## src/rtl/dc_huffman_encoder_if.sv

```systemverilog
// Handshake and result bundle for the DC Huffman encoder.
// The slave modport is the encoder side; master is the producer/consumer side.
interface dc_huffman_encoder_if #(
    parameter int COEF_W   = 11,
    parameter int NUM_COMP = 3
);
    localparam int CID_W = (NUM_COMP > 1) ? $clog2(NUM_COMP) : 1;

    logic                     in_valid;
    logic                     in_ready;
    logic signed [COEF_W-1:0] dc_in;
    logic [CID_W-1:0]         comp_id;
    logic                     restart;
    logic                     out_valid;
    logic                     out_ready;
    logic [10:0]              huff_code;
    logic [3:0]               huff_len;
    logic [COEF_W-1:0]        amp_bits;
    logic [3:0]               amp_len;
    logic [4:0]               total_len;
    logic                     err;

    modport master (
        output in_valid, dc_in, comp_id, restart, out_ready,
        input  in_ready, out_valid, huff_code, huff_len, amp_bits, amp_len, total_len, err
    );

    modport slave (
        input  in_valid, dc_in, comp_id, restart, out_ready,
        output in_ready, out_valid, huff_code, huff_len, amp_bits, amp_len, total_len, err
    );
endinterface

```

## src/rtl/dc_huffman_encoder.sv

```systemverilog
// JPEG DC coefficient encoder: per-component DPCM difference (S1) followed by
// category, Huffman table lookup and amplitude bits (S2), with valid/ready flow control.
module dc_huffman_encoder #(
    parameter int COEF_W     = 11,
    parameter int NUM_COMP   = 3,
    parameter int LUMA_COMPS = 1
) (
    input logic                 clk,
    input logic                 rst,
    dc_huffman_encoder_if.slave bus
);
    localparam int DW = COEF_W + 1;

    logic [COEF_W-1:0] pred_q [NUM_COMP];
    logic [COEF_W-1:0] pred_d [NUM_COMP];

    logic          s1_valid_q, s1_valid_d;
    logic [DW-1:0] s1_diff_q, s1_diff_d;
    logic          s1_chroma_q, s1_chroma_d;
    logic          s1_err_q, s1_err_d;

    logic              out_valid_q, out_valid_d;
    logic [10:0]       huff_code_q, huff_code_d;
    logic [3:0]        huff_len_q, huff_len_d;
    logic [COEF_W-1:0] amp_bits_q, amp_bits_d;
    logic [3:0]        amp_len_q, amp_len_d;
    logic [4:0]        total_len_q, total_len_d;
    logic              err_q, err_d;

    logic              s2_adv, s1_adv, accept, bad_id;
    logic [COEF_W-1:0] pred_sel;
    logic [DW-1:0]     mag;
    logic [COEF_W-1:0] amp_src;
    logic [3:0]        cat, hlen;
    logic [10:0]       code_w;

    assign s2_adv       = !out_valid_q || bus.out_ready;
    assign s1_adv       = !s1_valid_q || s2_adv;
    assign bus.in_ready = !rst && s1_adv;
    assign accept       = bus.in_valid && bus.in_ready;

    // Stage 1: difference against the component predictor, predictor update.
    // Out-of-range ids never match the loop, so they see a zero predictor.
    always_comb begin
        bad_id   = (int'(bus.comp_id) >= NUM_COMP);
        pred_sel = '0;
        for (int unsigned i = 0; i < NUM_COMP; i++) begin
            if (int'(bus.comp_id) == int'(i)) pred_sel = pred_q[i];
        end
        if (bus.restart) pred_sel = '0;

        pred_d      = pred_q;
        s1_valid_d  = s1_valid_q;
        s1_diff_d   = s1_diff_q;
        s1_chroma_d = s1_chroma_q;
        s1_err_d    = s1_err_q;
        if (s1_adv) begin
            s1_valid_d = accept;
            if (accept) begin
                s1_diff_d   = {bus.dc_in[COEF_W-1], bus.dc_in} - {pred_sel[COEF_W-1], pred_sel};
                s1_chroma_d = bad_id || (int'(bus.comp_id) >= LUMA_COMPS);
                s1_err_d    = bad_id;
                if (bus.restart) begin
                    for (int unsigned i = 0; i < NUM_COMP; i++) pred_d[i] = '0;
                end
                for (int unsigned i = 0; i < NUM_COMP; i++) begin
                    if (int'(bus.comp_id) == int'(i)) pred_d[i] = bus.dc_in;
                end
            end
        end
    end

    // Stage 2: category, amplitude bits and table lookup.
    always_comb begin
        mag = s1_diff_q[DW-1] ? (DW'(0) - s1_diff_q) : s1_diff_q;
        cat = '0;
        for (int unsigned i = 0; i < DW; i++) begin
            if (mag[i]) cat = 4'(i + 1);
        end

        // Negative differences emit the low bits of diff-1 (one's complement form).
        amp_src = COEF_W'(s1_diff_q - (s1_diff_q[DW-1] ? DW'(1) : DW'(0)));
        amp_bits_d = '0;
        for (int unsigned i = 0; i < COEF_W; i++) begin
            amp_bits_d[i] = amp_src[i] && (i < 32'(cat));
        end

        // Long codes of both tables are a run of ones terminated by a zero.
        if (!s1_chroma_q) begin
            if (cat == 4'd0) begin
                hlen   = 4'd2;
                code_w = '0;
            end else if (cat <= 4'd5) begin
                hlen   = 4'd3;
                code_w = 11'(cat) + 11'd1;
            end else begin
                hlen   = cat - 4'd2;
                code_w = (11'd1 << hlen) - 11'd2;
            end
        end else begin
            if (cat == 4'd0) begin
                hlen   = 4'd2;
                code_w = '0;
            end else if (cat <= 4'd2) begin
                hlen   = 4'd2;
                code_w = 11'(cat);
            end else begin
                hlen   = cat;
                code_w = (11'd1 << cat) - 11'd2;
            end
        end

        out_valid_d = out_valid_q;
        huff_code_d = huff_code_q;
        huff_len_d  = huff_len_q;
        amp_len_d   = amp_len_q;
        total_len_d = total_len_q;
        err_d       = err_q;
        if (!s2_adv) amp_bits_d = amp_bits_q;
        if (s2_adv) begin
            out_valid_d = s1_valid_q;
            huff_code_d = code_w;
            huff_len_d  = hlen;
            amp_len_d   = cat;
            total_len_d = 5'(hlen) + 5'(cat);
            err_d       = s1_valid_q && s1_err_q;
        end
    end

    always_ff @(posedge clk) begin
        if (rst) begin
            pred_q      <= '{default: '0};
            s1_valid_q  <= 1'b0;
            s1_diff_q   <= '0;
            s1_chroma_q <= 1'b0;
            s1_err_q    <= 1'b0;
            out_valid_q <= 1'b0;
            huff_code_q <= '0;
            huff_len_q  <= '0;
            amp_bits_q  <= '0;
            amp_len_q   <= '0;
            total_len_q <= '0;
            err_q       <= 1'b0;
        end else begin
            pred_q      <= pred_d;
            s1_valid_q  <= s1_valid_d;
            s1_diff_q   <= s1_diff_d;
            s1_chroma_q <= s1_chroma_d;
            s1_err_q    <= s1_err_d;
            out_valid_q <= out_valid_d;
            huff_code_q <= huff_code_d;
            huff_len_q  <= huff_len_d;
            amp_bits_q  <= amp_bits_d;
            amp_len_q   <= amp_len_d;
            total_len_q <= total_len_d;
            err_q       <= err_d;
        end
    end

    assign bus.out_valid = out_valid_q;
    assign bus.huff_code = huff_code_q;
    assign bus.huff_len  = huff_len_q;
    assign bus.amp_bits  = amp_bits_q;
    assign bus.amp_len   = amp_len_q;
    assign bus.total_len = total_len_q;
    assign bus.err       = err_q;
endmodule

```

## src/flat_wrapper.sv

```systemverilog
// flat-port wrapper written by rule: the top's interface ports become plain ports
module dc_huffman_encoder_flat 
#(
    parameter int COEF_W     = 11,
    parameter int NUM_COMP   = 3,
    parameter int LUMA_COMPS = 1
)
  (clk, rst, bus_in_valid, bus_dc_in, bus_comp_id, bus_restart, bus_out_ready, bus_in_ready, bus_out_valid, bus_huff_code, bus_huff_len, bus_amp_bits, bus_amp_len, bus_total_len, bus_err);
  dc_huffman_encoder_if #(.COEF_W(COEF_W), .NUM_COMP(NUM_COMP)) bus_i ();
  input logic clk;
  input logic rst;
  input wire logic [$bits(bus_i.in_valid)-1:0] bus_in_valid;
  input wire logic [$bits(bus_i.dc_in)-1:0] bus_dc_in;
  input wire logic [$bits(bus_i.comp_id)-1:0] bus_comp_id;
  input wire logic [$bits(bus_i.restart)-1:0] bus_restart;
  input wire logic [$bits(bus_i.out_ready)-1:0] bus_out_ready;
  output wire logic [$bits(bus_i.in_ready)-1:0] bus_in_ready;
  output wire logic [$bits(bus_i.out_valid)-1:0] bus_out_valid;
  output wire logic [$bits(bus_i.huff_code)-1:0] bus_huff_code;
  output wire logic [$bits(bus_i.huff_len)-1:0] bus_huff_len;
  output wire logic [$bits(bus_i.amp_bits)-1:0] bus_amp_bits;
  output wire logic [$bits(bus_i.amp_len)-1:0] bus_amp_len;
  output wire logic [$bits(bus_i.total_len)-1:0] bus_total_len;
  output wire logic [$bits(bus_i.err)-1:0] bus_err;
  assign bus_i.in_valid = bus_in_valid;
  assign bus_i.dc_in = bus_dc_in;
  assign bus_i.comp_id = bus_comp_id;
  assign bus_i.restart = bus_restart;
  assign bus_i.out_ready = bus_out_ready;
  assign bus_in_ready = bus_i.in_ready;
  assign bus_out_valid = bus_i.out_valid;
  assign bus_huff_code = bus_i.huff_code;
  assign bus_huff_len = bus_i.huff_len;
  assign bus_amp_bits = bus_i.amp_bits;
  assign bus_amp_len = bus_i.amp_len;
  assign bus_total_len = bus_i.total_len;
  assign bus_err = bus_i.err;
  dc_huffman_encoder #(.COEF_W(COEF_W), .NUM_COMP(NUM_COMP), .LUMA_COMPS(LUMA_COMPS)) u_core (.clk(clk), .rst(rst), .bus(bus_i));
endmodule
```

## config.mk

```make
export PLATFORM = ihp-sg13g2
export DESIGN_NAME = dc_huffman_encoder_flat
export DESIGN_NICKNAME = d
export VERILOG_FILES = /design/src/rtl/dc_huffman_encoder_if.sv /design/src/rtl/dc_huffman_encoder.sv /design/src/flat_wrapper.sv
export SDC_FILE = /design/constraint.sdc
export NUM_CORES = 1
export LEC_CHECK = 0
export BUFFER_PORTS_ARGS = -buffer_cell sg13g2_buf_4
export CAP_MARGIN = 20
export CORE_AREA = 20 20 202 205
export CTS_CLUSTER_DIAMETER = 40
export DETAILED_ROUTE_END_ITERATION = 8
export DIE_AREA = 0 0 222 225
export PLACE_DENSITY = 0.44
export SLEW_MARGIN = 40
export SYNTH_ARGS = -nofsm -noshare
export SYNTH_HDL_FRONTEND = slang
export SYNTH_SLANG_ARGS = --single-unit
```

## constraint.sdc

```tcl
create_clock -name clk -period 2.95 [get_ports clk]
set_input_delay 0 -clock clk [delete_from_list [all_inputs] [get_ports clk]]
set_output_delay 0 -clock clk [all_outputs]
set_load 0.01 [all_outputs]
```

==> results of run 1 <==
## cell type report
class                      count  area (sq um)
clock buffer                  17           749
clock inverter                13          70.8
fill                        2158         20900
inverter                      20           109
multi-input combinational    514          5000
sequential                    83          4070
tie                           83           602
timing repair buffer         124          1430
## layer usage
metal	GRT usage	wire, um
Metal5	0	0
Metal4	0	436
Metal3	0.105	10600
Metal2	0.145	11400
## logic make-up after synthesis
group                     Yosys count
buffers and inverters              89
other                               1
and+or+nand+nor                   293
AOI/OAI and AO/OA                 176
DFF                                83
muxes                              18
xor gates and xnor gates           27
## how the worst max path moves through the flow
stage	cells past startpoint	start	end
6_report	12	u_core.s1_diff_q[11]$_SDFFE_PP0P_	u_core.bus.total_len[2]$_SDFFE_PP0P_
5_1_grt	11	u_core.s1_diff_q[4]$_SDFFE_PP0P_	u_core.bus.huff_code[8]$_SDFFE_PP0P_
4_1_cts	11	u_core.s1_diff_q[1]$_SDFFE_PP0P_	u_core.bus.huff_code[8]$_SDFFE_PP0P_
3_5_place_dp	11	u_core.s1_diff_q[1]$_SDFFE_PP0P_	u_core.bus.huff_code[8]$_SDFFE_PP0P_
3_3_place_gp	11	u_core.s1_diff_q[1]$_SDFFE_PP0P_	u_core.bus.huff_code[8]$_SDFFE_PP0P_
2_1_floorplan	12	u_core.s1_diff_q[3]$_SDFFE_PP0P_	u_core.bus.huff_code[8]$_SDFFE_PP0P_
## registers in the layout, summed over array words and instances, names as in the netlist
signal / flops
u_core.bus.amp_bits: 11
u_core.bus.amp_len: 4
u_core.bus.err: 1
u_core.bus.huff_code: 9
u_core.bus.huff_len: 4
u_core.bus.out_valid: 1
u_core.bus.total_len: 5
u_core.pred_q: 33
u_core.s1_chroma_q: 1
u_core.s1_diff_q: 12
u_core.s1_err_q: 1
u_core.s1_valid_q: 1
## stage by stage
stage / power (mW) / hold WS [ns] / area (sq um)
2_1_floorplan: 2.00 / 0.0945 / 10400
3_3_place_gp: 2.19 / 0.171 / 11000
3_5_place_dp: 2.19 / 0.172 / 11000
4_1_cts: 3.44 / 0.0854 / 12000
5_1_grt: 3.55 / 0.112 / 12000
6_report: 3.41 / 0.109 / 12000
## worst max-delay path, stage by stage, from the launching register on
cell	delay, ns
dfrbpq_1	0.25
buf_1	0.19
buf_1	0.20
nand2_1	0.12
nor4_1	0.20
a21o_1	0.23
buf_1	0.15
and2_1	0.19
nor2_1	0.09
o21ai_1	0.14
xnor2_1	0.13
nand2_1	0.09
a21oi_1	0.08
## power by group through the flow
stage	Sequential, mW	Combinational, mW	Clock, mW
floorplan	1.68	0.325	0
global placement	1.68	0.509	0
detailed placement	1.69	0.507	0
CTS	1.67	0.521	1.25
global route	1.68	0.580	1.29
finish	1.67	0.520	1.22
## cell usage after synthesis
cell type / n
nand3_1: 53
nor4_1: 7
nand4_1: 8
and3_1: 3
o21ai_1: 65
nor4_2: 2
or2_1: 12
buf_2: 8
dfrbpq_1: 83
and4_2: 2
inv_1: 20
nand2_2: 2
mux2_1: 17
and4_1: 1
xnor2_1: 20
mux2_2: 1
a21oi_1: 67
nor2_1: 84
nor3_1: 17
nor2b_2: 1
buf_1: 51
nor2_2: 4
a221oi_1: 7
nor2b_1: 6
nand3b_1: 5
buf_8: 6
a22oi_1: 30
a21o_1: 6
xor2_1: 7
nor3_2: 1
nand2b_1: 10
and2_1: 13
or4_1: 2
nand2_1: 55
a21o_2: 1
tiehi: 1
or3_1: 5
buf_4: 4
==> metrics, run 1 <==
status=complete, but fails checks; failing checks=fanout limit; relative slew slack=0.754; Clk pin slew, worst setup/hold paths=0.03 ns; top post-synthesis cells by area=dfrbpq_1 41%, nor2_1 6.2%, a21oi_1 6.2%, o21ai_1 6.0%, nand3_1 4.9%; clock share of power=0.358; Comb power frac=0.152; DRC=0; Slew @ Worst Pin=0.617 ns; Tap Count=0; CTS tree=built; Final Setup Violations=0; DR vias=5,130; Buffers on Ports=55; hold_buf cts=14; Hold WC Path Type=in2reg; post-CTS setup buffer count=0; library cells used by synthesis=38; vias in the first global route=5,310; largest family of logic cells by synthesized area=simple AND/OR/NAND/NOR gates; reg-to-reg setup timing slack=0.78 ns; largest net degree at the start of global routing=17; IO Pins=56; skew final=0.0181 ns; Post-Syn Area per Cell=14.3 sq um; crit path kind=reg2reg; vias per cell=6.01; cell count after synthesis=687; first-pass GRT wire length=35,500 um; Util after Layout=0.365; register area share after synthesis=0.414; final antenna-violating net count=0; Worst-Skew Late Latency=0.31 ns; crit end category=flip-flop; die height=225 um; Root Driver=buf_8; fraction of layout instances using a drive strength above 1=0.101; CP Launch Type=flip-flop; P_leak=1360 nW; initial antenna violation count=0; DR pass1 iterations=4; critical path arrival=2.35 ns; post-synthesis cell area=9820 sq um; fmax=461 MHz; Post-Layout Cell Count=854; Int Power=2.67 mW; final worst path period need=2.17 ns; Post-CTS Resized=0; max cap viols=0; post-synthesis mux area share=0.0334; Die W=222 um; period utilization=0.735; xor/xnor share of the synthesized area=0.0399; Switching Fraction=0.218; Worst R2R Path Depth=12; Iteration-0 DRC Markers=203; Post-Route WL=22,500 um; Critical Path RT=3.13 ns; Die ar.=50,000 sq um; CTS Buffer Depth=2; Yosys top cell by area=dfrbpq_1; Yosys reg bits=83; YS warnings=1; worst setup margin=0.781 ns; dpl cells=810; gr usage total=0.0616; Final Slew Violations=0; Hold Violations, Final=0; peak supply drop=0.00374 V; Diodes inserted=0; Num Clock Sinks=83; pre-CTS setup slack=0.796 ns; Final #Nets=861; Hold Startpoint=bus_out_ready; commonest non-fill, non-tap cell in the layout=nor2_1; Routed WL per cell=26.3 um; gpl congestion=0.496; Placeable Area=32,900 sq um; grt total ovfl=0; Net Switching=0.744 mW; post-synthesis simple-gate area fraction=0.261; Synth top area share=0.414; hold depth=3; commonest non-fill, non-tap cells in the layout=84 x nor2_1, 83 x dfrbpq_1, 83 x tiehi; HPWL after DPL=17,900 um; Setup TNS=0 ns; CTS Buf Count=17; max-fanout violation count=1; Seq pwr share=0.489; Pwr Density=284 nW/um^2; Compound-Gate Fraction of Synth Area=0.175; R2R Path Start=u_core.s1_diff_q[11]$_SDFFE_PP0P_; R2R Path End=u_core.bus.total_len[2]$_SDFFE_PP0P_; Clock H-tree levels=4; num rows=48; Syn-to-layout area delta=22.4%; crit-path max FO=8; hold path endpoint=u_core.bus.out_valid$_SDFFE_PP0P_; unrepaired setup endpoints after global routing=no; Initial Utilization=0.298
(Power assumes the default switching activity.)
==> run 2, diff against run 1 <==
--- a/config.mk
+++ b/config.mk
@@ -11,7 +11,7 @@
 export CTS_CLUSTER_DIAMETER = 40
 export DETAILED_ROUTE_END_ITERATION = 8
 export DIE_AREA = 0 0 222 225
-export PLACE_DENSITY = 0.44
+export PLACE_DENSITY = 0.46
 export SLEW_MARGIN = 40
 export SYNTH_ARGS = -nofsm -noshare
 export SYNTH_HDL_FRONTEND = slang
==> constraint.sdc (replaced) <==
create_clock -name clk -period 1.8 [get_ports clk]
set_input_delay 0 -clock clk [delete_from_list [all_inputs] [get_ports clk]]
set_output_delay 0 -clock clk [all_outputs]
set_load 0.01 [all_outputs]
==> run 2 against run 1 <==
Effect of this change:
- the flow still finishes with violations (fanout limit)
- first-iteration DRC count is 10% lower
- largest power group unchanged
- register-to-register slack got worse by 0.72 ns
- utilization rose by 2.1 points
- power is 67% higher
- critical path depth increased by 1
==> metrics, run 2 (synthesis gave the netlist of run 1 again) <==
status=complete, but fails checks; failing checks=fanout limit; gr usage total=0.0610 (-0.000601); first-pass GRT wire length=35,300 um (-0.55%); Hold Violations, Final=0 (unchanged); fmax=574 MHz (+24%); total power=5.69 mW (+67%); Worst R2R Path Depth=13 (+1); P_leak=1320 nW (-3.1%); Metal3 wire len=9620 um (-9.5%); Final #Nets=939 (+9.1%); period utilization=0.968 (+0.233); Clk pin slew, worst setup/hold paths=0.03 ns (about the same); R2R Path End=u_core.bus.huff_code[4]$_SDFFE_PP0P_; commonest non-fill, non-tap cells in the layout=118 x buf_1, 83 x tiehi, 80 x nor2_1; Routed WL per cell=23.9 um (-9.0%); CTS tree=built; Hold Startpoint=bus_out_ready; Min Hold Slack=0.0932 ns (-0.0158 ns); die height=225 um (unchanged); Tap Count=0 (unchanged); IO Pins=56 (unchanged); fraction of layout instances using a drive strength above 1=0.133 (+0.0323); initial antenna violation count=0 (unchanged); Post-Layout Cell Count=932 (+9.1%); gpl congestion=0.476 (-4.0%); largest net degree at the start of global routing=17 (unchanged); DRC=0 (unchanged); max reg flops=33 (unchanged); max-fanout violation count=1 (unchanged); Hold WC Path Type=in2reg; Num Clock Sinks=83 (unchanged); hold depth=5 (+2); worst setup margin=0.0578 ns (-0.723 ns); Worst-Skew Late Latency=0.31 ns (about the same); DR vias=5,353 (+4.3%); Root Driver=buf_8; critical path arrival=1.93 ns (-0.42 ns); Final Slew Violations=0 (unchanged); dpl cells=857 (+5.8%); commonest non-fill, non-tap cell in the layout=buf_1; Die W=222 um (unchanged); Iteration-0 DRC Markers=182 (-10%); crit end category=flip-flop; Cell Chain, Critical Path=or4_1, o21ai_1, mux2_1, o21ai_1, nand2_2, a21oi_2, nor2_2, buf_1, buf_1, buf_1, buf_1, o21ai_1, o21ai_1; Slew @ Worst Pin=0.254 ns (-0.364 ns); Buffers on Ports=55 (unchanged); hold path endpoint=u_core.bus.amp_len[0]$_SDFFE_PP0P_; Placeable Area=32,900 sq um (unchanged); vias per cell=5.74 (-4.4%); R2R Path Start=u_core.s1_diff_q[3]$_SDFFE_PP0P_; Diodes inserted=0 (unchanged); HPWL after DPL=17,900 um (-0.17%); Final Setup Violations=0 (unchanged); grt total ovfl=0 (unchanged); Post-Route WL=22,300 um (-0.65%); max cap viols=0 (unchanged); fin area=12,700 sq um (+5.8%); Initial Utilization=0.298 (unchanged); reg-to-reg setup timing slack=0.06 ns (-0.72 ns); Pwr Density=448 nW/um^2 (+58%); DR pass1 iterations=4 (unchanged); skew final=0.0221 ns (+0.00401 ns); DP Area=11,300 sq um (+3.4%); register bank with the most flops=u_core.pred_q; unrepaired setup endpoints after global routing=yes; Metal4 wire len=484 um (+11%); Setup TNS=0 ns (unchanged); critical path's top delay family=compound AO/OA/AOI/OAI gates; Critical Path RT=1.98 ns (-1.15 ns); crit path kind=reg2reg; pre-CTS setup slack=-0.0721 ns (-0.868 ns); Die ar.=50,000 sq um (unchanged); num rows=48 (unchanged); Worst Path Buf+Inv=4 (+1); final antenna-violating net count=0 (unchanged); CTS Buf Count=17 (unchanged); max incr delay on CP=0.25 ns (about the same); wire length on Metal2=12,200 um (+7.2%); crit-path max FO=5 (-3); CTS Buffer Depth=2 (unchanged); final worst path period need=1.74 ns (-0.427 ns); vias in the first global route=5,534 (+4.2%); peak supply drop=0.0150 V (+300%); CP Launch Type=flip-flop; Syn-to-layout area delta=29.5%; Clock H-tree levels=4 (unchanged); Util after Layout=0.386 (+0.0213); relative slew slack=0.899 (+0.145); Max stage delay cell, worst path=or4_1
[run 2: timing repair]
item,4_1_cts,5_1_grt
setup endpoints to repair,1,20
setup buffers,10,22
gates resized for setup,10,17
hold buffers,14,0
endpoints found under the hold margin,44,0
pin swaps,8,26
[run 2: cell type report]
class	instances	area [sq um]
clock buffers	17	749
clock inverters	13	70.8
fillers	2158	20200
inverters	20	111
multi-input cells	514	5070
flip-flops and latches	83	4080
tie cells	83	602
repair buffers	202	2040
[run 2: power by group]
part	switching (mW)	total, mW	internal [mW]
clock	0.632	1.98	1.35
combinational	0.536	0.972	0.435
sequential	0.0625	2.74	2.67
total	1.23	5.69	4.46
[run 2: worst register-to-register path: stages, from the launching register on]
cell and delay (ns):
dfrbpq_2 0.20, or4_1 0.25, o21ai_1 0.14, mux2_1 0.19, o21ai_1 0.08, nand2_2 0.13
a21oi_2 0.12, nor2_2 0.07, buf_1 0.07, buf_1 0.07, buf_1 0.07, buf_1 0.09
o21ai_1 0.10, o21ai_1 0.07
[run 2: how the worst max path moves through the flow]
stage                                           startpoint                                   end  slack [ns]  cells past startpoint
after floorplan           u_core.s1_diff_q[3]$_SDFFE_PP0P_  u_core.bus.huff_code[8]$_SDFFE_PP0P_        0.05                     12
after global placement    u_core.s1_diff_q[3]$_SDFFE_PP0P_   u_core.bus.amp_bits[8]$_SDFFE_PP0P_       -0.08                     11
after detailed placement  u_core.s1_diff_q[3]$_SDFFE_PP0P_   u_core.bus.amp_bits[8]$_SDFFE_PP0P_       -0.07                     11
after CTS                 u_core.s1_diff_q[5]$_SDFFE_PP0P_   u_core.bus.amp_bits[8]$_SDFFE_PP0P_       0.005                     10
after global routing      u_core.s1_diff_q[3]$_SDFFE_PP0P_  u_core.bus.huff_code[1]$_SDFFE_PP0P_       -0.02                     13
final                     u_core.s1_diff_q[3]$_SDFFE_PP0P_  u_core.bus.huff_code[4]$_SDFFE_PP0P_        0.06                     13
[run 2: metal layers]
layer   vias to the layer above  share of wire  track usage
Metal5                        -              0            0
Metal4                        0          0.022            0
Metal1                     2837              -            -
Metal2                     2416           0.55        0.152
Metal3                      100           0.43       0.0970
==> run 3, diff against run 2 <==
--- a/config.mk
+++ b/config.mk
@@ -5,13 +5,13 @@
 export SDC_FILE = /design/constraint.sdc
 export NUM_CORES = 1
 export LEC_CHECK = 0
-export BUFFER_PORTS_ARGS = -buffer_cell sg13g2_buf_4
 export CAP_MARGIN = 20
 export CORE_AREA = 20 20 202 205
 export CTS_CLUSTER_DIAMETER = 40
 export DETAILED_ROUTE_END_ITERATION = 8
 export DIE_AREA = 0 0 222 225
-export PLACE_DENSITY = 0.46
+export DONT_BUFFER_PORTS = 1
+export PLACE_DENSITY = 0.43
 export SLEW_MARGIN = 40
 export SYNTH_ARGS = -nofsm -noshare
 export SYNTH_HDL_FRONTEND = slang
==> run 3 against run 2 <==
Effect of this change:
- the run ends with hold timing, fanout limit unresolved
- combinational power shrank 17%
- wire length is 6.8% higher
- flip-flop and latch count unchanged
- power decreased by 2.1%
- clock skew decreased by 0.0042 ns
- count of clock-buffer cells in the layout is the same
- register-to-register slack about the same
- maximum frequency up 0.54%
- sequential share of layout area up 0.39 points
- utilization fell by 0.47 points
- first-iteration DRC count increased by 19%
- die area stayed put
- critical endpoint is now u_core.bus.huff_code[1]$_SDFFE_PP0P_
==> metrics, run 3 (synthesis gave the netlist of run 1 again) <==
status=complete, but fails checks; failing checks=hold timing, fanout limit; die height=225 um (unchanged); commonest non-fill, non-tap cells in the layout=94 x buf_1, 83 x tiehi, 78 x nor2_1, 78 x dfrbpq_1, 65 x o21ai_1; Placeable Area=32,900 sq um (unchanged); crit end category=flip-flop; max-fanout violation count=1 (unchanged); Clk pin slew, worst setup/hold paths=0.03 ns (about the same); Syn-to-layout area delta=28.0%; Num Clock Sinks=83 (unchanged); Final Setup Violations=0 (unchanged); Final Slew Violations=0 (unchanged); Iteration-0 DRC Markers=216 (+19%); max reg flops=33 (unchanged); largest net degree at the start of global routing=63 (+46); P_leak=1330 nW (+0.72%); DR pass1 iterations=4 (unchanged); register bank with the most flops=u_core.pred_q; Hold WC Path Type=in2reg; Util after Layout=0.382 (-0.00468); CTS Buf Count=17 (unchanged); fmax=577 MHz (+0.54%); gpl congestion=0.492 (+3.4%); area of the multi-input gates=5090 sq um (+0.39%); Tap Count=0 (unchanged); Buffers on Ports=0 (-100%); Final #Nets=909 (-3.2%); crit-path max FO=8 (+3); Post-Layout Cell Count=902 (-3.2%); Cell Chain, Critical Path=buf_1, or3_1, a21oi_1, o21ai_1, o21ai_1, buf_1, a21oi_2, o21ai_1, buf_2, or2_1, nand4_1, nand3_1, a21oi_1; DR vias=5,312 (-0.77%); Slew @ Worst Pin=0.278 ns (+0.0242 ns); final antenna-violating net count=0 (unchanged); first-pass GRT wire length=37,100 um (+5.2%); dpl cells=787 (-8.2%); Root Driver=buf_8; max cap viols=0 (unchanged); skew final=0.0179 ns (-0.00419 ns); Clock H-tree levels=4 (unchanged); vias per cell=5.89 (+2.5%); peak supply drop=0.00973 V (-35%); Hold Violations, Final=24 (+24); critical path arrival=1.91 ns (-0.02 ns); CTS tree=built; Routed WL per cell=26.4 um (+10%); commonest non-fill, non-tap cell in the layout=buf_1; IO Pins=56 (unchanged); Storage cell area=4080 sq um (unchanged); Fillers=2,159 (+0.046%); period utilization=0.963 (-0.00523); final worst path period need=1.73 ns (-0.00942 ns); Min Hold Slack=-0.243 ns (-0.337 ns); Die ar.=50,000 sq um (unchanged); fraction of layout instances using a drive strength above 1=0.0898 (-0.0432); relative slew slack=0.889 (-0.00964); Worst-Skew Late Latency=0.31 ns (about the same); Max stage delay cell, worst path=dfrbpq_2; CTS Buffer Depth=2 (unchanged); HPWL after DPL=17,500 um (-2.2%); num rows=48 (unchanged); max incr delay on CP=0.22 ns (-0.03 ns); Die W=222 um (unchanged); initial antenna violation count=0 (unchanged); gr usage total=0.0649 (+0.00395); Post-Route WL=23,800 um (+6.8%); DRC=0 (unchanged); Critical Path RT=1.98 ns (about the same); worst setup margin=0.0672 ns (+0.00942 ns); Initial Utilization=0.298 (unchanged); Diodes inserted=0 (unchanged); crit path kind=reg2reg; Most common cell on crit path=o21ai_1; Pwr Density=444 nW/um^2 (-0.86%); unrepaired setup endpoints after global routing=yes; CP Launch Type=flip-flop; pre-CTS setup slack=-0.0401 ns (+0.0320 ns); vias in the first global route=5,520 (-0.25%); grt total ovfl=0 (unchanged)
[run 3: cell count changes in the layout (fill, tap and decap cells not counted), sizes merged]
cell / delta
buf: -70
dlygate4sd3: +40
[run 3: what timing repair did]
action                                 CTS  global route
setup buffers                            1            30
gates resized for setup                  3            43
endpoints found under the hold margin   75            25
gates cloned                             0             0
hold buffers                            51             3
setup endpoints to repair                2            49
pin swaps                                2            39
[run 3: layer usage]
metal	vias up	GRT usage	routed length [um]	share of wire
Metal1	2773	-	-	-
Metal2	2431	0.155	12400	0.52
Metal3	108	0.109	10900	0.46
Metal4	0	0	444	0.019
Metal5	-	0	0	0
[run 3: final timing paths]
path                                    startpoint                                   end  slack, ns  depth (start not counted)
hold reg to reg     u_core.pred_q[22]$_SDFFE_PP0P_        u_core.pred_q[22]$_SDFFE_PP0P_       0.30                          2
hold / removal                                 rst   u_core.bus.amp_bits[3]$_SDFFE_PP0P_      -0.24                          1
setup reg to reg  u_core.s1_diff_q[3]$_SDFFE_PP0P_  u_core.bus.huff_code[1]$_SDFFE_PP0P_       0.07                         13
setup / recovery  u_core.s1_diff_q[3]$_SDFFE_PP0P_  u_core.bus.huff_code[1]$_SDFFE_PP0P_       0.07                         13
[run 3: power breakdown]
part	switching, mW	internal (mW)
combinational	0.456	0.347
clock	0.644	1.35
sequential	0.101	2.67
total	1.20	4.37
[run 3: layout make-up]
type	instances	area share
multi-input cells	514	0.405
flip-flops and latches	83	0.324
repair buffers	172	0.149
clock buffers	17	0.0596
tie cells	83	0.0479
inverters	20	0.00881
clock inverters	13	0.00563
[run 3: worst max-delay path: cells and delay by family, from the launching register on]
kind                   cells  cell delay, ns
AND/OR/NAND/NOR            4            0.49
buffers and inverters      3            0.39
AO/OA/AOI/OAI              6            0.53
flip-flops                 1            0.22
[run 3: metrics by stage]
step           total power, mW  TNS [ns]  cell area (sq um)
5_1_grt                   5.81    -0.561              12600
6_report                  5.58         0              12600
4_1_cts                   5.56         0              12100
3_3_place_gp              3.48   -0.0796              10400
2_1_floorplan             3.28         0              10400
3_5_place_dp              3.48   -0.0401              10400
